File: src/rtl/alu_defs.vh
// Shared opcode and state encodings for the ALU / multiply-divide block.
// Wrapped in a package behind an include guard, so every file can include
// it and then import alu_defs::*.
`ifndef ALU_DEFS_VH
`define ALU_DEFS_VH

package alu_defs;

    // Combinational ALU opcodes (ctl)
    localparam logic [3:0] CTL_AND = 4'b0000;
    localparam logic [3:0] CTL_OR  = 4'b0001;
    localparam logic [3:0] CTL_ADD = 4'b0010;
    localparam logic [3:0] CTL_SUB = 4'b0110;
    localparam logic [3:0] CTL_SLT = 4'b0111;
    localparam logic [3:0] CTL_NOR = 4'b1100;
    localparam logic [3:0] CTL_XOR = 4'b1101;

    // Multiply/divide opcodes (md_op); 3'b111 is reserved and means "none"
    localparam logic [2:0] MD_NONE  = 3'b000;
    localparam logic [2:0] MD_MULT  = 3'b001;
    localparam logic [2:0] MD_MULTU = 3'b010;
    localparam logic [2:0] MD_DIV   = 3'b011;
    localparam logic [2:0] MD_DIVU  = 3'b100;
    localparam logic [2:0] MD_MTHI  = 3'b101;
    localparam logic [2:0] MD_MTLO  = 3'b110;

    // Iterative engine states
    typedef enum logic [1:0] {
        ST_IDLE = 2'd0,
        ST_RUN  = 2'd1,
        ST_FIX  = 2'd2
    } md_state_t;

endpackage

`endif

File: src/rtl/muldiv_iter.sv
// Iterative multiply/divide engine: one result bit per cycle on operand
// magnitudes, then a single FIX cycle applies signs and loads hi/lo.
// The divider is only compiled in when ALU_MULDIV_DIV_EN is defined;
// otherwise DIV/DIVU are ignored like any other no-op code.
`include "alu_defs.vh"

module muldiv_iter
    import alu_defs::*;
#(
    parameter int WIDTH = 32
) (
    input  logic             clk,
    input  logic             reset,
    input  logic             start,
    input  logic [2:0]       md_op,
    input  logic [WIDTH-1:0] a,
    input  logic [WIDTH-1:0] b,
    output logic             busy,
    output logic             done,
    output logic [WIDTH-1:0] hi,
    output logic [WIDTH-1:0] lo
);

    localparam int CW = $clog2(WIDTH) + 1;
    localparam logic [CW-1:0] LAST_STEP = CW'(WIDTH - 1);

    md_state_t state_q, state_d;
    logic [CW-1:0]    cnt_q, cnt_d;
    // p_hi/p_lo: product (mul) or remainder/quotient-shifter (div)
    logic [WIDTH-1:0] p_hi_q, p_hi_d;
    logic [WIDTH-1:0] p_lo_q, p_lo_d;
    // multiplicand magnitude (mul) or divisor magnitude (div)
    logic [WIDTH-1:0] mcand_q, mcand_d;
    // product / quotient must be negated in FIX
    logic             neg_q, neg_d;
    logic [WIDTH-1:0] hi_q, hi_d;
    logic [WIDTH-1:0] lo_q, lo_d;
    logic             done_q, done_d;
`ifdef ALU_MULDIV_DIV_EN
    logic             is_div_q, is_div_d;
    logic             neg_rem_q, neg_rem_d;
    logic             div0_q, div0_d;
    logic [WIDTH-1:0] a_q, a_d;
    logic [WIDTH:0]   div_shift;
    logic             div_ge;
`endif

    logic             accept_mul;
    logic             accept_div;
    logic             signed_op;
    logic [WIDTH:0]   mul_sum;
    logic [WIDTH-1:0] step_hi, step_lo;
    logic [2*WIDTH-1:0] prod, prod_fix;
    logic [WIDTH-1:0] res_hi, res_lo;

    // Two's-complement magnitude when the operation is signed
    function automatic logic [WIDTH-1:0] mag(input logic [WIDTH-1:0] v, input logic sgn);
        return (sgn && v[WIDTH-1]) ? -v : v;
    endfunction

    // Decode which operation (if any) is accepted on this edge
    always_comb begin
        signed_op  = (md_op == MD_MULT) || (md_op == MD_DIV);
        accept_mul = start && (state_q == ST_IDLE) &&
                     ((md_op == MD_MULT) || (md_op == MD_MULTU));
        accept_div = 1'b0;
`ifdef ALU_MULDIV_DIV_EN
        accept_div = start && (state_q == ST_IDLE) &&
                     ((md_op == MD_DIV) || (md_op == MD_DIVU));
`endif
    end

    // One iteration: shift-add multiply step or restoring divide step
    always_comb begin
        mul_sum = {1'b0, p_hi_q} + {1'b0, mcand_q};
        if (p_lo_q[0]) begin
            step_hi = mul_sum[WIDTH:1];
            step_lo = {mul_sum[0], p_lo_q[WIDTH-1:1]};
        end else begin
            step_hi = {1'b0, p_hi_q[WIDTH-1:1]};
            step_lo = {p_hi_q[0], p_lo_q[WIDTH-1:1]};
        end
`ifdef ALU_MULDIV_DIV_EN
        div_shift = {p_hi_q, p_lo_q[WIDTH-1]};
        div_ge    = (div_shift >= {1'b0, mcand_q});
        if (is_div_q) begin
            step_hi = div_ge ? WIDTH'(div_shift - {1'b0, mcand_q}) : div_shift[WIDTH-1:0];
            step_lo = {p_lo_q[WIDTH-2:0], div_ge};
        end
`endif
    end

    // Sign correction of the magnitude result, applied in FIX
    always_comb begin
        prod     = {p_hi_q, p_lo_q};
        prod_fix = neg_q ? -prod : prod;
        res_hi   = prod_fix[2*WIDTH-1:WIDTH];
        res_lo   = prod_fix[WIDTH-1:0];
`ifdef ALU_MULDIV_DIV_EN
        if (is_div_q) begin
            if (div0_q) begin
                res_hi = a_q;
                res_lo = '1;
            end else begin
                res_hi = neg_rem_q ? -p_hi_q : p_hi_q;
                res_lo = neg_q ? -p_lo_q : p_lo_q;
            end
        end
`endif
    end

    // Next-state and register-update logic of the engine FSM
    always_comb begin
        state_d = state_q;
        cnt_d   = cnt_q;
        p_hi_d  = p_hi_q;
        p_lo_d  = p_lo_q;
        mcand_d = mcand_q;
        neg_d   = neg_q;
        hi_d    = hi_q;
        lo_d    = lo_q;
        done_d  = 1'b0;
`ifdef ALU_MULDIV_DIV_EN
        is_div_d  = is_div_q;
        neg_rem_d = neg_rem_q;
        div0_d    = div0_q;
        a_d       = a_q;
`endif
        case (state_q)
            ST_IDLE: begin
                if (accept_mul) begin
                    state_d = ST_RUN;
                    cnt_d   = '0;
                    p_hi_d  = '0;
                    p_lo_d  = mag(b, signed_op);
                    mcand_d = mag(a, signed_op);
                    neg_d   = signed_op && (a[WIDTH-1] ^ b[WIDTH-1]);
`ifdef ALU_MULDIV_DIV_EN
                    is_div_d = 1'b0;
`endif
                end
`ifdef ALU_MULDIV_DIV_EN
                else if (accept_div) begin
                    state_d   = ST_RUN;
                    cnt_d     = '0;
                    p_hi_d    = '0;
                    p_lo_d    = mag(a, signed_op);
                    mcand_d   = mag(b, signed_op);
                    neg_d     = signed_op && (a[WIDTH-1] ^ b[WIDTH-1]);
                    neg_rem_d = signed_op && a[WIDTH-1];
                    div0_d    = (b == '0);
                    a_d       = a;
                    is_div_d  = 1'b1;
                end
`endif
                else if (start && (md_op == MD_MTHI)) begin
                    hi_d = a;
                end else if (start && (md_op == MD_MTLO)) begin
                    lo_d = a;
                end
            end
            ST_RUN: begin
                p_hi_d = step_hi;
                p_lo_d = step_lo;
                cnt_d  = cnt_q + CW'(1);
                if (cnt_q == LAST_STEP) begin
                    state_d = ST_FIX;
                end
            end
            ST_FIX: begin
                hi_d    = res_hi;
                lo_d    = res_lo;
                done_d  = 1'b1;
                state_d = ST_IDLE;
            end
            default: begin
                state_d = ST_IDLE;
            end
        endcase
    end

    // State register; reset aborts any operation in flight
    always_ff @(posedge clk) begin
        if (reset) begin
            state_q <= ST_IDLE;
            cnt_q   <= '0;
            p_hi_q  <= '0;
            p_lo_q  <= '0;
            mcand_q <= '0;
            neg_q   <= 1'b0;
            hi_q    <= '0;
            lo_q    <= '0;
            done_q  <= 1'b0;
`ifdef ALU_MULDIV_DIV_EN
            is_div_q  <= 1'b0;
            neg_rem_q <= 1'b0;
            div0_q    <= 1'b0;
            a_q       <= '0;
`endif
        end else begin
            state_q <= state_d;
            cnt_q   <= cnt_d;
            p_hi_q  <= p_hi_d;
            p_lo_q  <= p_lo_d;
            mcand_q <= mcand_d;
            neg_q   <= neg_d;
            hi_q    <= hi_d;
            lo_q    <= lo_d;
            done_q  <= done_d;
`ifdef ALU_MULDIV_DIV_EN
            is_div_q  <= is_div_d;
            neg_rem_q <= neg_rem_d;
            div0_q    <= div0_d;
            a_q       <= a_d;
`endif
        end
    end

    assign busy = (state_q != ST_IDLE);
    assign done = done_q;
    assign hi   = hi_q;
    assign lo   = lo_q;

endmodule

File: src/rtl/alu_muldiv.sv
// Combinational ALU plus an iterative multiply/divide unit with hi/lo
// result registers. Define ALU_MULDIV_DIV_EN to build in DIV/DIVU.
`include "alu_defs.vh"

module alu_muldiv
    import alu_defs::*;
#(
    parameter int WIDTH = 32
) (
    input  logic             clk,
    input  logic             reset,
    input  logic [3:0]       ctl,
    input  logic [WIDTH-1:0] a,
    input  logic [WIDTH-1:0] b,
    input  logic [2:0]       md_op,
    input  logic             start,
    output logic [WIDTH-1:0] out,
    output logic             z,
    output logic             oflow,
    output logic [WIDTH-1:0] hi,
    output logic [WIDTH-1:0] lo,
    output logic             busy,
    output logic             done
);

    localparam int M = WIDTH - 1;

    logic [WIDTH-1:0] sum_w, diff_w, alu_res;
    logic             add_ovf, sub_ovf, slt, oflow_w;

    // Combinational ALU; slt uses the sub sign corrected by overflow
    always_comb begin
        sum_w   = a + b;
        diff_w  = a - b;
        add_ovf = (a[M] == b[M]) && (sum_w[M] != a[M]);
        sub_ovf = (a[M] != b[M]) && (diff_w[M] != a[M]);
        slt     = diff_w[M] ^ sub_ovf;
        alu_res = '0;
        oflow_w = 1'b0;
        case (ctl)
            CTL_ADD: begin
                alu_res = sum_w;
                oflow_w = add_ovf;
            end
            CTL_SUB: begin
                alu_res = diff_w;
                oflow_w = sub_ovf;
            end
            CTL_AND: alu_res = a & b;
            CTL_OR:  alu_res = a | b;
            CTL_NOR: alu_res = ~(a | b);
            CTL_XOR: alu_res = a ^ b;
            CTL_SLT: alu_res = {{(WIDTH-1){1'b0}}, slt};
            default: alu_res = '0;
        endcase
    end

    assign out   = alu_res;
    assign z     = (alu_res == '0);
    assign oflow = oflow_w;

    muldiv_iter #(
        .WIDTH (WIDTH)
    ) u_iter (
        .clk   (clk),
        .reset (reset),
        .start (start),
        .md_op (md_op),
        .a     (a),
        .b     (b),
        .busy  (busy),
        .done  (done),
        .hi    (hi),
        .lo    (lo)
    );

endmodule

File: config.mk
export PLATFORM = asap7
export DESIGN_NAME = alu_muldiv
export DESIGN_NICKNAME = d
export VERILOG_FILES = /design/src/rtl/muldiv_iter.sv /design/src/rtl/alu_muldiv.sv
export VERILOG_INCLUDE_DIRS = /design/src /design/src/rtl
export SDC_FILE = /design/constraint.sdc
export NUM_CORES = 1
export LEC_CHECK = 0
export CAP_MARGIN = 0
export CORE_ASPECT_RATIO = 1.5
export CORE_UTILIZATION = 40
export CORNER = BC
export DETAILED_ROUTE_END_ITERATION = 8
export DONT_BUFFER_PORTS = 1
export SLEW_MARGIN = 15
export SYNTH_ARGS = -nofsm -noshare
export SYNTH_HDL_FRONTEND = slang
export SYNTH_HIERARCHICAL = 1
export SYNTH_MINIMUM_KEEP_SIZE = 0
export SYNTH_SLANG_ARGS = --single-unit
File: constraint.sdc
# times in ps, capacitances in fF
create_clock -name clk -period 750 [get_ports clk]
set_input_delay 150 -clock clk [delete_from_list [all_inputs] [get_ports clk]]
set_output_delay 150 -clock clk [all_outputs]
set_load 2 [all_outputs]
# After elaboration in Yosys (flattened, before gate mapping)
# Index checks and enable logic that the tools add are counted.
# Widths: inputs -> output; s select.
# classes
eq_ne,24
bitwise_logic,6
n_mux,24
n_reduce_logical,22
add_sub_neg,7
# op_table
op,count
$mux 32,11
$pmux 32 s2,4
$pmux 32 s7,1
$mux 64,1
$neg 32->32,2
$neg 64->64,1
$add 32x32->33,1
$add 32x32->32,1
$and 32x32->32,1
$logic_not 32->1,1
$not 32->32,1
$or 32x32->32,1
$sub 32x32->32,1
$xor 32x32->32,1
$pmux 6 s2,1
$logic_and 1x1->1,9
$eq 4x3->1 const B,2
$eq 4x4->1 const B,2
$ne 2x2->1 const B,4
$add 6x1->6 const B,1
$eq 3x2->1 const B,2
$eq 3x3->1 const B,2
$eq 6x5->1 const B,1
$mux 6,1
20 further kinds,30
# word_totals
output_inout_bits,100
input_bits,74
reg_bits,170
elab_cells,92

# Depth between registers and ports, before layout
# Gate-level depths: netlist (run 1).
# logic_depth
word_depth,6
depth_mapped,15
ltp_nobuf,15

# Modules after synthesis
# Netlist (run 1), hierarchy kept.
# modules_own_cells
mod,cells_per_inst,seq_area_each_um2,instances,area_each_um2
muldiv_iter,1591,49.572,1,198.244
alu_muldiv,963,0.000,1,99.042

# Least setup slack after synthesis (run 1)
# OpenSTA, ideal clock, no wires.
# synth_path
kind,input to output
startpoint,input b[0]
endpoint,output z
path_buffers,1
cell_stages,15
t_required_ps,600.0
slack_ps,123.7
arrival_time_ps,476.3
path_cell_list,BUFx2 > AND2x2 > FAx1 > INVx1 > MAJx2 > OA21x2 > OA21x2 > AO32x1 > OA21x2 > OA211x2 > OR5x2 > INVx2 > AND5x1 > AND4x1 > AND4x2
# synth_via
elab_cells_between_ends,11
classes_between,add/sub (2); eq/ne (1); mux (1); bitwise (5); reduce/logical (2)
# synth_lines
item,line_no,text
from (decl),alu_muldiv.sv:14,"input logic [WIDTH-1:0] b,"
$sub 32x32->32 or $add 32x32->32 (tied branches),"alu_muldiv.sv:34, alu_muldiv.sv:33",
$pmux 32 s7 *,alu_muldiv.sv:40,case (ctl)
via out[22],alu_muldiv.sv:17,"output logic [WIDTH-1:0] out,"
$logic_not 32->1 *,alu_muldiv.sv:59,assign z = (alu_res == '0);
to (decl),alu_muldiv.sv:18,"output logic z,"
# Mark *: on every way through the listed nets, which the timed path passes. The rest lies on a longest branch.

# Worst setup path after layout (run 1)
# layout_path
startpoint,input ctl[0]
endpoint,output z
# layout_via
elab_chain_cells,3
elab_cells_between_ends,9
classes_between,eq/ne (6); mux (1); reduce/logical (2)
# layout_rtl
item,line_no,text
from (decl),alu_muldiv.sv:12,"input logic [3:0] ctl,"
$eq 4x3->1 (tied with other cells),alu_muldiv.sv:40,
$pmux 32 s7 *,alu_muldiv.sv:40,
via out[22],alu_muldiv.sv:17,
$logic_not 32->1 *,alu_muldiv.sv:59,
# Marked as above.

==> reports/qor.tcl, run 1 <==
set qor(synth.net_count) 2631
set qor(floorplan.initialDensity_pct) 40.3
set qor(comb_power_share_pct) 33.4
set qor(fin_crit_sh_pct) 86.5
set qor(rr_endpoint) {u_iter/p_hi_q[27]}
set qor(synth.yosys.seq_area_share_pct) 16.7
set qor(critical_path.startpoint_type) {input port}
set qor(overflow) 0
set qor(antenna-diode-count) 0
set qor(reg2reg_depth) 6
set qor(fin_crit_ps) 648
set qor(status) {finished, final reports clean}
set qor(synth_area_leaders) {DFFHQNx1_ASAP7_75t_R, XNOR2x2_ASAP7_75t_R, AO21x1_ASAP7_75t_R, XOR2x2_ASAP7_75t_R, AND2x2_ASAP7_75t_R}
set qor(drtPass1Iterations) 6
set qor(hold_path_depth) 1
set qor(clock.fmax_ghz) 1.54
set qor(critical_path.endpoint_type) {output port}
set qor(die_w_um) 24.3
set qor(min_delay_worst_endpoint) {u_iter/cnt_q[5]}
set qor(grt_util_all_layers_pct) 12.6
set qor(slew_headroom_pct) 28.2
set qor(rows) 123
set qor(hold_violations) 0
set qor(num-nets-final) 2448
set qor(post_drt_wl_per_cell_um) 3.54
set qor(vias) 23742
set qor(number_of_warnings_issued_by_yosys) 33
set qor(reg2reg_slack_ps) 298
set qor(post-route-cell-area_sq_um) 298
set qor(count_of_endpoints_failing_setup_in_the_final_report) 0
set qor(die_height_um) 35.4
set qor(slew_violations) 0
set qor(post_synth_inst_count) 2554
set qor(hold_path.startpoint) {u_iter/cnt_q[5]}
set qor(grt_setup_unrepaired) {false}
set qor(drt_drc_violations_left) 0
set qor(postSynth.topFlopCell) {DFFHQNx1_ASAP7_75t_R}
set qor(place_area_sq_um) 289
set qor(util_after_layout_pct) 40.4
set qor(switching_power_uw) 411
set qor(critical_path_class) {input port to output port}
set qor(cts_hold_repair.buffers) 0
set qor(ioPinCount) 174
set qor(p_leak_nw) 209
set qor(critical_path_arrival_ps) 498
set qor(number_of_placed_instances_taps_included) 2598
set qor(crit_path_max_fanout) 73
set qor(pin_count_of_the_biggest_net_entering_global_routing) 74
set qor(clock_path_buffers) 2
set qor(worstSkewPairLatency_ps) 65
set qor(clock_tree_from_tritoncts) {built}
set qor(postSynthAreaPerCell_sq_um) 0.116
set qor(power_report.internal_total_uw) 817
set qor(async_reset_ff_share_pct) 0
set qor(tritoncts_sink_count) 170
set qor(synth.cell_area_sq_um) 297
set qor(io_buf_count) 0
set qor(synth-seq-cells) 170
set qor(netlist-cell-type-count) 53
set qor(layout-drive-gt1-share_pct) 41.2
set qor(sw_frac_of_total_pct) 33.5
set qor(pwr_density_cell_nw_per_um2) 4120
set qor(max_cap_viol_count) 0
set qor(layoutNonFillerInstCount) 2630
set qor(peakVddDrop_uv) 2600
set qor(via_per_inst) 9.03
set qor(dieArea_sq_um) 859
set qor(portion_of_total_power_attributed_to_sequential_cells_pct) 31.7
set qor(clock_slew_at_the_register_clock_pins_of_the_worst_setup_and_hold_paths_ps) 12
set qor(standard_cell_core_area_sq_um) 737
set qor(htreeDepth) 4
set qor(count_of_nets_left_with_antenna_violations_after_detail_routing) 0
set qor(tritoncts.num_buffers) 17
set qor(worst_r2r_startpoint) {u_iter/state_q[0]}
set qor(grt_pass1_vias) 21052
set qor(synth_largest_type_area_fraction_pct) 16.7
set qor(report.power.total_mw) 1.23
set qor(yosysTopAreaCell) {DFFHQNx1_ASAP7_75t_R}
set qor(buffers_inserted_during_post_cts_setup_optimization) 0
set qor(cts-root-buf) {BUFx8_ASAP7_75t_R}
set qor(area_growth_pct) 0.147
set qor(fillcell_total) 3670
set qor(postCtsResizedCells) 0
set qor(hpwl_mm) 7.25
set qor(clockPowerShare_pct) 35.0
set qor(critical_path_required_ps) 600
set qor(tightestPinTransition_ps) 230
set qor(gp_routability_congestion) 0.618
set qor(setup-tns-final_ps) 0
set qor(totalWireLength_mm) 9.30
set qor(timing.hold.worst.class) {flop to flop}
set qor(grt_first_pass_wirelength_mm) 13.2
set qor(final.setup_skew_ps) 8.98
set qor(dr.first_iter.drc_count) 526
[flip-flops by register name, summed over array words and instances, names as in the netlist]
| register | flops |
|---|---|
| u_iter/hi | 32 |
| u_iter/lo | 32 |
| u_iter/mcand_q | 32 |
| u_iter/p_hi_q | 32 |
| u_iter/p_lo_q | 32 |
| u_iter/cnt_q | 6 |
| u_iter/state_q | 2 |
| u_iter/done | 1 |
| u_iter/neg_q | 1 |
[layout by cell type (no fill, tap or decap), types with 12 or more instances in the layout]
| cell type | synthesis | layout |
|---|---|---|
| OA22x2_ASAP7_75t_R | 17 | 17 |
| OAI21x1_ASAP7_75t_R | 68 | 68 |
| OR4x1_ASAP7_75t_R | 23 | 23 |
| AO32x1_ASAP7_75t_R | 39 | 39 |
| AOI221x1_ASAP7_75t_R | 12 | 12 |
| OAI22x1_ASAP7_75t_R | 12 | 12 |
| AND5x1_ASAP7_75t_R | 21 | 21 |
| AOI211x1_ASAP7_75t_R | 36 | 36 |
| MAJx2_ASAP7_75t_R | 99 | 99 |
| XNOR2x2_ASAP7_75t_R | 162 | 162 |
| DFFHQNx1_ASAP7_75t_R | 170 | 169 |
| AND3x1_ASAP7_75t_R | 83 | 83 |
| OA211x2_ASAP7_75t_R | 109 | 109 |
| AO221x1_ASAP7_75t_R | 42 | 42 |
| AO21x1_ASAP7_75t_R | 234 | 234 |
| OR2x2_ASAP7_75t_R | 70 | 70 |
| AO22x1_ASAP7_75t_R | 31 | 31 |
| XOR2x2_ASAP7_75t_R | 104 | 104 |
| AND2x2_ASAP7_75t_R | 182 | 182 |
| BUFx16f_ASAP7_75t_R | 0 | 16 |
| INVx1_ASAP7_75t_R | 201 | 200 |
| NAND2x1_ASAP7_75t_R | 160 | 159 |
| AOI21x1_ASAP7_75t_R | 27 | 27 |
| NOR2x1_ASAP7_75t_R | 66 | 66 |
| AND4x1_ASAP7_75t_R | 52 | 52 |
| OR3x1_ASAP7_75t_R | 96 | 96 |
| OA21x2_ASAP7_75t_R | 153 | 153 |
[cell type report]
type	instances	area, sq um	share of cell area (%)
Clock inverter	13	2.65	0.891
Inverter	202	8.86	2.98
Sequential cell	170	49.6	16.7
Tap cell	246	7.17	2.41
Multi-Input combinational cell	1969	223	74.8
Timing Repair Buffer	11	0.962	0.323
Clock buffer	19	5.86	1.97
[cell families after synthesis]
kind of cell	synth area share (%)
flops	16.7
fa+ha+maj	4.58
xor+xnor	14.4
simple gates	24.1
buf+inv	8.46
compound gates	31.8
[power groups by stage]
stage                     Sequential [mW]  Combinational [mW]  Clock [mW]
after floorplan                     0.387               0.401           0
after global placement              0.399               0.403           0
after detailed placement            0.399               0.405           0
after CTS                           0.389               0.406       0.430
after global routing                0.389               0.423       0.441
final                               0.389               0.410       0.429
[critical path, cell delays in order]
cell,delay [ps]
INVx1_ASAP7_75t_R,26
AND3x1_ASAP7_75t_R,52
BUFx3_ASAP7_75t_R,42
OA211x2_ASAP7_75t_R,42
OR5x2_ASAP7_75t_R,46
INVx2_ASAP7_75t_R,7
AND5x1_ASAP7_75t_R,29
AND4x1_ASAP7_75t_R,27
AND4x2_ASAP7_75t_R,31
[layer usage]
layer / wire (um) / share of wire [%] / track usage (%)
M2: 2970 / 32 / 24.1
M6: 0 / 0 / 0
M7: 0 / 0 / 0
M5: 423 / 4.5 / 4.00
M4: 875 / 9.4 / 3.64
M3: 5040 / 54 / 28.9
[how the worst max path moves through the flow]
stage,from,end,slack [ps],cells past startpoint
after floorplan,b[0],z,124,15
after global routing,ctl[0],z,99,9
final,ctl[0],z,102,9
after detailed placement,a[0],z,113,15
after global placement,a[0],z,113,15
after CTS,a[0],z,112,15
[cells in the mapped netlist, types with 3 or more instances]
cell                  number
OAI22x1_ASAP7_75t_R       12
BUFx4_ASAP7_75t_R          4
AO31x2_ASAP7_75t_R         5
OA222x2_ASAP7_75t_R        5
AND5x1_ASAP7_75t_R        21
BUFx4f_ASAP7_75t_R         6
NAND3x1_ASAP7_75t_R        4
AOI22x1_ASAP7_75t_R       11
AND2x2_ASAP7_75t_R       182
OA31x2_ASAP7_75t_R         4
OR2x4_ASAP7_75t_R          3
NOR3x1_ASAP7_75t_R         6
AND4x1_ASAP7_75t_R        52
BUFx6f_ASAP7_75t_R         4
AOI211x1_ASAP7_75t_R      36
OR5x1_ASAP7_75t_R          8
OR4x1_ASAP7_75t_R         23
AO221x1_ASAP7_75t_R       42
AO222x2_ASAP7_75t_R        3
XOR2x2_ASAP7_75t_R       104
OA21x2_ASAP7_75t_R       153
OR2x2_ASAP7_75t_R         70
OA221x2_ASAP7_75t_R        3
NOR2x1_ASAP7_75t_R        66
AO32x1_ASAP7_75t_R        39
FAx1_ASAP7_75t_R           3
AO21x1_ASAP7_75t_R       234
BUFx3_ASAP7_75t_R          4
AOI221x1_ASAP7_75t_R      12
NAND2x1_ASAP7_75t_R      160
OAI21x1_ASAP7_75t_R       68
AOI21x1_ASAP7_75t_R       27
BUFx2_ASAP7_75t_R        194
INVx1_ASAP7_75t_R        201
DFFHQNx1_ASAP7_75t_R     170
OR3x1_ASAP7_75t_R         96
AO22x1_ASAP7_75t_R        31
AND3x1_ASAP7_75t_R        83
XNOR2x2_ASAP7_75t_R      162
AO211x2_ASAP7_75t_R        4
OA22x2_ASAP7_75t_R        17
MAJx2_ASAP7_75t_R         99
OA211x2_ASAP7_75t_R      109
[per-stage QoR]
stage	hold WS [ps]	setup slack, ps
after detailed placement	39.1	113
after CTS	39.3	112
final	39.6	102
after global placement	38.5	113
after floorplan	37.5	124
after global routing	40.1	99.4
Power figures use the tool's default switching activity.
==> run 2: changes to the inputs <==
--- a/config.mk
+++ b/config.mk
@@ -8,10 +8,11 @@
 export LEC_CHECK = 0
 export CAP_MARGIN = 0
 export CORE_ASPECT_RATIO = 1.5
-export CORE_UTILIZATION = 40
+export CORE_UTILIZATION = 50
 export CORNER = BC
 export DETAILED_ROUTE_END_ITERATION = 8
 export DONT_BUFFER_PORTS = 1
+export PLACE_DENSITY = 0.68
 export SLEW_MARGIN = 15
 export SYNTH_ARGS = -nofsm -noshare
 export SYNTH_HDL_FRONTEND = slang
==> reports/qor.tcl, run 2 (same netlist as run 1, synthesis figures left out) <==
set qor(dieArea_sq_um) 698
set qor(slew_violations) 0
set qor(totalWireLength_mm) 8.51
set qor(count_of_endpoints_failing_setup_in_the_final_report) 0
set qor(layout.cells.most_common) {AO21x1_ASAP7_75t_R}
set qor(critical_path_required_ps) 600
set qor(grt_pass1_vias) 21154
set qor(post_drt_wl_per_cell_um) 3.27
set qor(critical_path_class) {input port to output port}
set qor(hpwl_mm) 6.67
set qor(crit_path_max_fanout) 73
set qor(die_w_um) 21.9
set qor(buffers_inserted_during_post_cts_setup_optimization) 0
set qor(critical_path_arrival_ps) 513
set qor(slew_headroom_pct) 23.6
set qor(final.setup_skew_ps) 8.24
set qor(antenna-diode-count) 0
set qor(clock_tree_from_tritoncts) {built}
set qor(grt_setup_unrepaired) {false}
set qor(die_height_um) 31.9
set qor(postCtsResizedCells) 0
set qor(status) {finished, final reports clean}
set qor(floorplan.initialDensity_pct) 50.4
set qor(max_cap_viol_count) 0
set qor(area_growth_pct) -0.0784
set qor(peakVddDrop_uv) 2640
set qor(hold_violations) 0
set qor(timing.hold.worst.class) {flop to flop}
set qor(cts_hold_repair.buffers) 0
set qor(grt_first_pass_wirelength_mm) 12.3
set qor(clock_path_buffers) 2
set qor(dr.first_iter.drc_count) 561
set qor(fin_crit_sh_pct) 88.4
set qor(drt_drc_violations_left) 0
set qor(gp_routability_congestion) 0.605
set qor(io_buf_count) 0
set qor(num-nets-final) 2449
set qor(critical_path.endpoint_type) {output port}
set qor(rows) 110
set qor(pin_count_of_the_biggest_net_entering_global_routing) 74
set qor(critical_path.startpoint_type) {input port}
set qor(fin_crit_ps) 663
set qor(layout-drive-gt1-share_pct) 41.2
set qor(count_of_nets_left_with_antenna_violations_after_detail_routing) 0
set qor(p_leak_nw) 209
set qor(via_per_inst) 9.13
set qor(place_area_sq_um) 289
set qor(pwr_density_cell_nw_per_um2) 4140
set qor(cts-root-buf) {BUFx8_ASAP7_75t_R}
set qor(tritoncts.num_buffers) 17
set qor(post-route-cell-area_sq_um) 297
set qor(grt_util_all_layers_pct) 14.2
set qor(layout.cells.most_common_list) {AO21x1_ASAP7_75t_R, INVx1_ASAP7_75t_R, AND2x2_ASAP7_75t_R}
set qor(drtPass1Iterations) 4
set qor(overflow) 0
set qor(vias) 23775
set qor(tritoncts_sink_count) 170
set qor(clock_slew_at_the_register_clock_pins_of_the_worst_setup_and_hold_paths_ps) 11
set qor(setup-tns-final_ps) 0
set qor(htreeDepth) 4
set qor(tightestPinTransition_ps) 244
set qor(standard_cell_core_area_sq_um) 590
set qor(ioPinCount) 174
set qor(clock.fmax_ghz) 1.51
set qor(worstSkewPairLatency_ps) 65
[run 2: changes by cell type in the layout (fill, tap and decap cells not counted), sizes merged]
cell     previous run  this run
BUF                30        33
INV               210       209
CKINVDC             5         4
[run 2: area by class of cell]
type	instances	area, sq um
clock buffer	21	6.53
multi-input combinational	1969	223
fill	3100	293
inverter	202	8.86
clock inverter	11	1.98
timing repair buffer	12	1.05
sequential	170	49.6
tap	220	6.42
[run 2: per-layer routing]
layer | track usage [%] | wire length (um) | up-vias
M2 | 27.2 | 2620 | 13213
M5 | 5.71 | 512 | 2
M3 | 32.3 | 4560 | 1606
M7 | 0 | 0 | -
M4 | 3.32 | 825 | 260
M1 | - | - | 8694
M6 | 0 | 0 | 0
[run 2: power by group]
| group | internal, mW | switching [mW] | leakage, nW | total, mW |
|---|---|---|---|---|
| sequential | 0.364 | 0.0246 | 27.9 | 0.389 |
| combinational | 0.210 | 0.197 | 174 | 0.407 |
| clock | 0.264 | 0.172 | 7.51 | 0.435 |
| total | 0.838 | 0.393 | 209 | 1.23 |
[run 2: path summary, 6_finish.rpt]
path                      from                end  slack, ps  depth (start not counted)
min            u_iter/cnt_q[5]    u_iter/cnt_q[5]         40                          1
min reg2reg    u_iter/cnt_q[5]    u_iter/cnt_q[5]         40                          1
max reg2reg  u_iter/state_q[0]  u_iter/p_lo_q[31]        343                          5
max                     ctl[0]                  z         87                          9
[run 2: critical path, cell delays in order]
cell,delay (ps)
INVx1_ASAP7_75t_R,37
AND3x1_ASAP7_75t_R,46
BUFx3_ASAP7_75t_R,37
OA211x2_ASAP7_75t_R,46
OR5x2_ASAP7_75t_R,47
INVx2_ASAP7_75t_R,7
AND5x1_ASAP7_75t_R,29
AND4x1_ASAP7_75t_R,27
AND4x2_ASAP7_75t_R,30
[run 2: stage by stage]
stage                     instances  setup WS, ps  total power [mW]  utilization [%]  hold slack (ps)
after floorplan                2554           124             0.788                -             37.5
after CTS                      2605           116              1.23             50.3             39.6
after global placement         2573           118             0.797             48.9             38.5
final                          2605          87.4              1.23             50.3             40.0
after global routing           2605           103              1.25             50.3             41.1
after detailed placement       2573           117             0.800             48.9             38.8
==> run 3: changes to the inputs <==
--- a/config.mk
+++ b/config.mk
@@ -6,13 +6,13 @@
 export SDC_FILE = /design/constraint.sdc
 export NUM_CORES = 1
 export LEC_CHECK = 0
+export ABC_AREA = 1
+export BUFFER_PORTS_ARGS = -buffer_cell BUFx3_ASAP7_75t_R
 export CAP_MARGIN = 0
 export CORE_ASPECT_RATIO = 1.5
-export CORE_UTILIZATION = 50
+export CORE_UTILIZATION = 40
 export CORNER = BC
 export DETAILED_ROUTE_END_ITERATION = 8
-export DONT_BUFFER_PORTS = 1
-export PLACE_DENSITY = 0.68
 export SLEW_MARGIN = 15
 export SYNTH_ARGS = -nofsm -noshare
 export SYNTH_HDL_FRONTEND = slang
==> reports/qor.tcl, run 3 <==
set qor(async_reset_ff_share_pct) 0
set qor(number_of_placed_instances_taps_included) 3527
set qor(clock.fmax_ghz) 1.56
set qor(via_per_inst) 7.79
set qor(dieArea_sq_um) 984
set qor(count_of_endpoints_failing_setup_in_the_final_report) 0
set qor(grt_first_pass_wirelength_mm) 15.1
set qor(layout.cells.most_common_list) {INVx1_ASAP7_75t_R, AO21x1_ASAP7_75t_R, AOI21x1_ASAP7_75t_R}
set qor(synth.cell_area_sq_um) 344
set qor(post_drt_wl_per_cell_um) 2.94
set qor(worstPathCellList) {BUFx3 -> INVx1 -> AND4x1 -> BUFx3 -> INVx1 -> NOR2x1 -> NOR2x1 -> NAND2x1 -> NOR2x1 -> NAND2x1 -> NOR2x1 -> NAND3x1 -> NOR2x1 -> NAND2x2 -> NOR2x2 -> BUFx3}
set qor(critical_path_class) {input port to output port}
set qor(dr.first_iter.drc_count) 343
set qor(critical_path.endpoint_type) {output port}
set qor(most_instantiated_library_cell_after_synthesis) {INVx1_ASAP7_75t_R}
set qor(synth.net_count) 3298
set qor(fillcell_total) 4825
set qor(grt_setup_unrepaired) {false}
set qor(netlist-cell-type-count) 44
set qor(crit_path_max_fanout) 22
set qor(synth.yosys.seq_area_share_pct) 14.4
set qor(p_leak_nw) 243
set qor(clock_slew_at_the_register_clock_pins_of_the_worst_setup_and_hold_paths_ps) 13
set qor(standard_cell_core_area_sq_um) 853
set qor(postSynth.topFlopCell) {DFFHQNx1_ASAP7_75t_R}
set qor(cp_common_cell) {NOR2x1_ASAP7_75t_R}
set qor(setup-tns-final_ps) 0
set qor(count_of_nets_left_with_antenna_violations_after_detail_routing) 0
set qor(worstSkewPairLatency_ps) 63
set qor(htreeDepth) 4
set qor(grt_util_all_layers_pct) 12.6
set qor(timing.hold.worst.class) {flop to flop}
set qor(clock_path_buffers) 2
set qor(rows) 132
set qor(path_delay_family) {simple AND/OR/NAND/NOR gates}
set qor(synth_largest_type_area_fraction_pct) 14.4
set qor(postCtsResizedCells) 0
set qor(synth_top_cells_by_count) {INVx1_ASAP7_75t_R, AO21x1_ASAP7_75t_R, AOI21x1_ASAP7_75t_R, NAND2x1_ASAP7_75t_R, OAI21x1_ASAP7_75t_R}
set qor(cts-root-buf) {BUFx8_ASAP7_75t_R}
set qor(critical_path_arrival_ps) 489
set qor(cp_num_buf_inv) 5
set qor(layout-drive-gt1-share_pct) 26.9
set qor(die_w_um) 26.0
set qor(tightestPinTransition_ps) 216
set qor(grt_pass1_vias) 25388
set qor(pin_count_of_the_biggest_net_entering_global_routing) 93
set qor(layout.cells.most_common) {INVx1_ASAP7_75t_R}
set qor(vias) 27731
set qor(status) {finished, final reports clean}
set qor(ioPinCount) 174
set qor(layoutNonFillerInstCount) 3560
set qor(crit_path_slowest_cell) {INVx1_ASAP7_75t_R}
set qor(stage_delay_of_the_slowest_cell_on_the_critical_path_ps) 74
set qor(yosysTopAreaCell) {DFFHQNx1_ASAP7_75t_R}
set qor(pwr_density_cell_nw_per_um2) 4070
set qor(tritoncts_sink_count) 170
set qor(die_height_um) 37.9
set qor(io_buf_count) 173
set qor(max_cap_viol_count) 0
set qor(critical_path_required_ps) 600
set qor(crit_cells) 16
set qor(buffers_inserted_during_post_cts_setup_optimization) 0
set qor(peakVddDrop_uv) 2260
set qor(antenna-diode-count) 0
set qor(floorplan.initialDensity_pct) 40.4
set qor(overflow) 0
set qor(critical_path.startpoint_type) {input port}
set qor(slew_violations) 0
set qor(area_growth_pct) 6.27
set qor(hold_violations) 0
set qor(postSynthAreaPerCell_sq_um) 0.107
set qor(reg2reg_depth) 10
set qor(fin_crit_sh_pct) 85.2
set qor(drt_drc_violations_left) 0
set qor(fin_crit_ps) 639
set qor(synth-seq-cells) 170
set qor(tritoncts.num_buffers) 17
set qor(clock_tree_from_tritoncts) {built}
set qor(number_of_warnings_issued_by_yosys) 33
set qor(hold_path_depth) 1
set qor(synth_area_leaders) {DFFHQNx1_ASAP7_75t_R, AOI21x1_ASAP7_75t_R, OAI21x1_ASAP7_75t_R, AO21x1_ASAP7_75t_R, NAND2x1_ASAP7_75t_R}
set qor(post_synth_inst_count) 3221
set qor(hpwl_mm) 8.68
set qor(totalWireLength_mm) 10.5
set qor(final.setup_skew_ps) 7.27
set qor(gp_routability_congestion) 0.619
set qor(slew_headroom_pct) 32.4
set qor(num-nets-final) 3360
set qor(drtPass1Iterations) 4
set qor(cts_hold_repair.buffers) 0
[run 3: cells by family after synthesis]
group	count (synthesis)	synth area share, %
adders and majority gates	22	0.902
DFF	170	14.4
buffers and inverters	658	10.4
xor gates and xnor gates	164	7.64
AOI/OAI and AO/OA	1204	38.1
and+or+nand+nor	1003	28.6
[run 3: final timing paths]
path	endpoint	slack, ps	from
max	z	111	ctl[0]
min reg2reg	u_iter/lo[3]	41	u_iter/lo[3]
min	u_iter/lo[3]	41	u_iter/lo[3]
max reg2reg	u_iter/p_lo_q[3]	315	u_iter/state_q[0]
[run 3: report_power, final]
group | switching [mW] | internal, mW | total, mW
registers | 0.0227 | 0.367 | 0.390
clock network | 0.166 | 0.323 | 0.489
logic | 0.378 | 0.230 | 0.609
[run 3: metrics by stage]
| step | power [mW] | hold slack [ps] | utilization [%] | setup slack, ps | cell area (sq um) |
|---|---|---|---|---|---|
| final | 1.49 | 40.9 | 42.9 | 111 | 366 |
| after global routing | 1.52 | 43.1 | 42.9 | 106 | 366 |
| after CTS | 1.49 | 41.3 | 42.9 | 126 | 366 |
| after detailed placement | 1.01 | 40.6 | 41.8 | 126 | 356 |
| after global placement | 1.00 | 40.9 | 41.8 | 127 | 356 |
| after floorplan | 0.896 | 39.0 | - | 217 | 344 |
[run 3: cell type report]
class	instances	area, sq um	share of cell area, %
clock buffer	27	8.22	2.25
clock inverter	5	0.962	0.263
inverter	501	22.5	6.15
multi-input combinational	2393	259	70.8
sequential	170	49.6	13.5
tap	264	7.70	2.10
timing repair buffer	200	17.8	4.88
[run 3: routing by layer]
layer  routed length (um)  global-route usage, %  vias to the layer above
M6                      0                      0                        0
M7                      0                      0                        -
M2                   3390                   24.3                    15616
M1                      -                      -                    10635
M4                    642                   1.46                      178
M3                   6120                   31.4                     1302
M5                    335                   2.98                        0
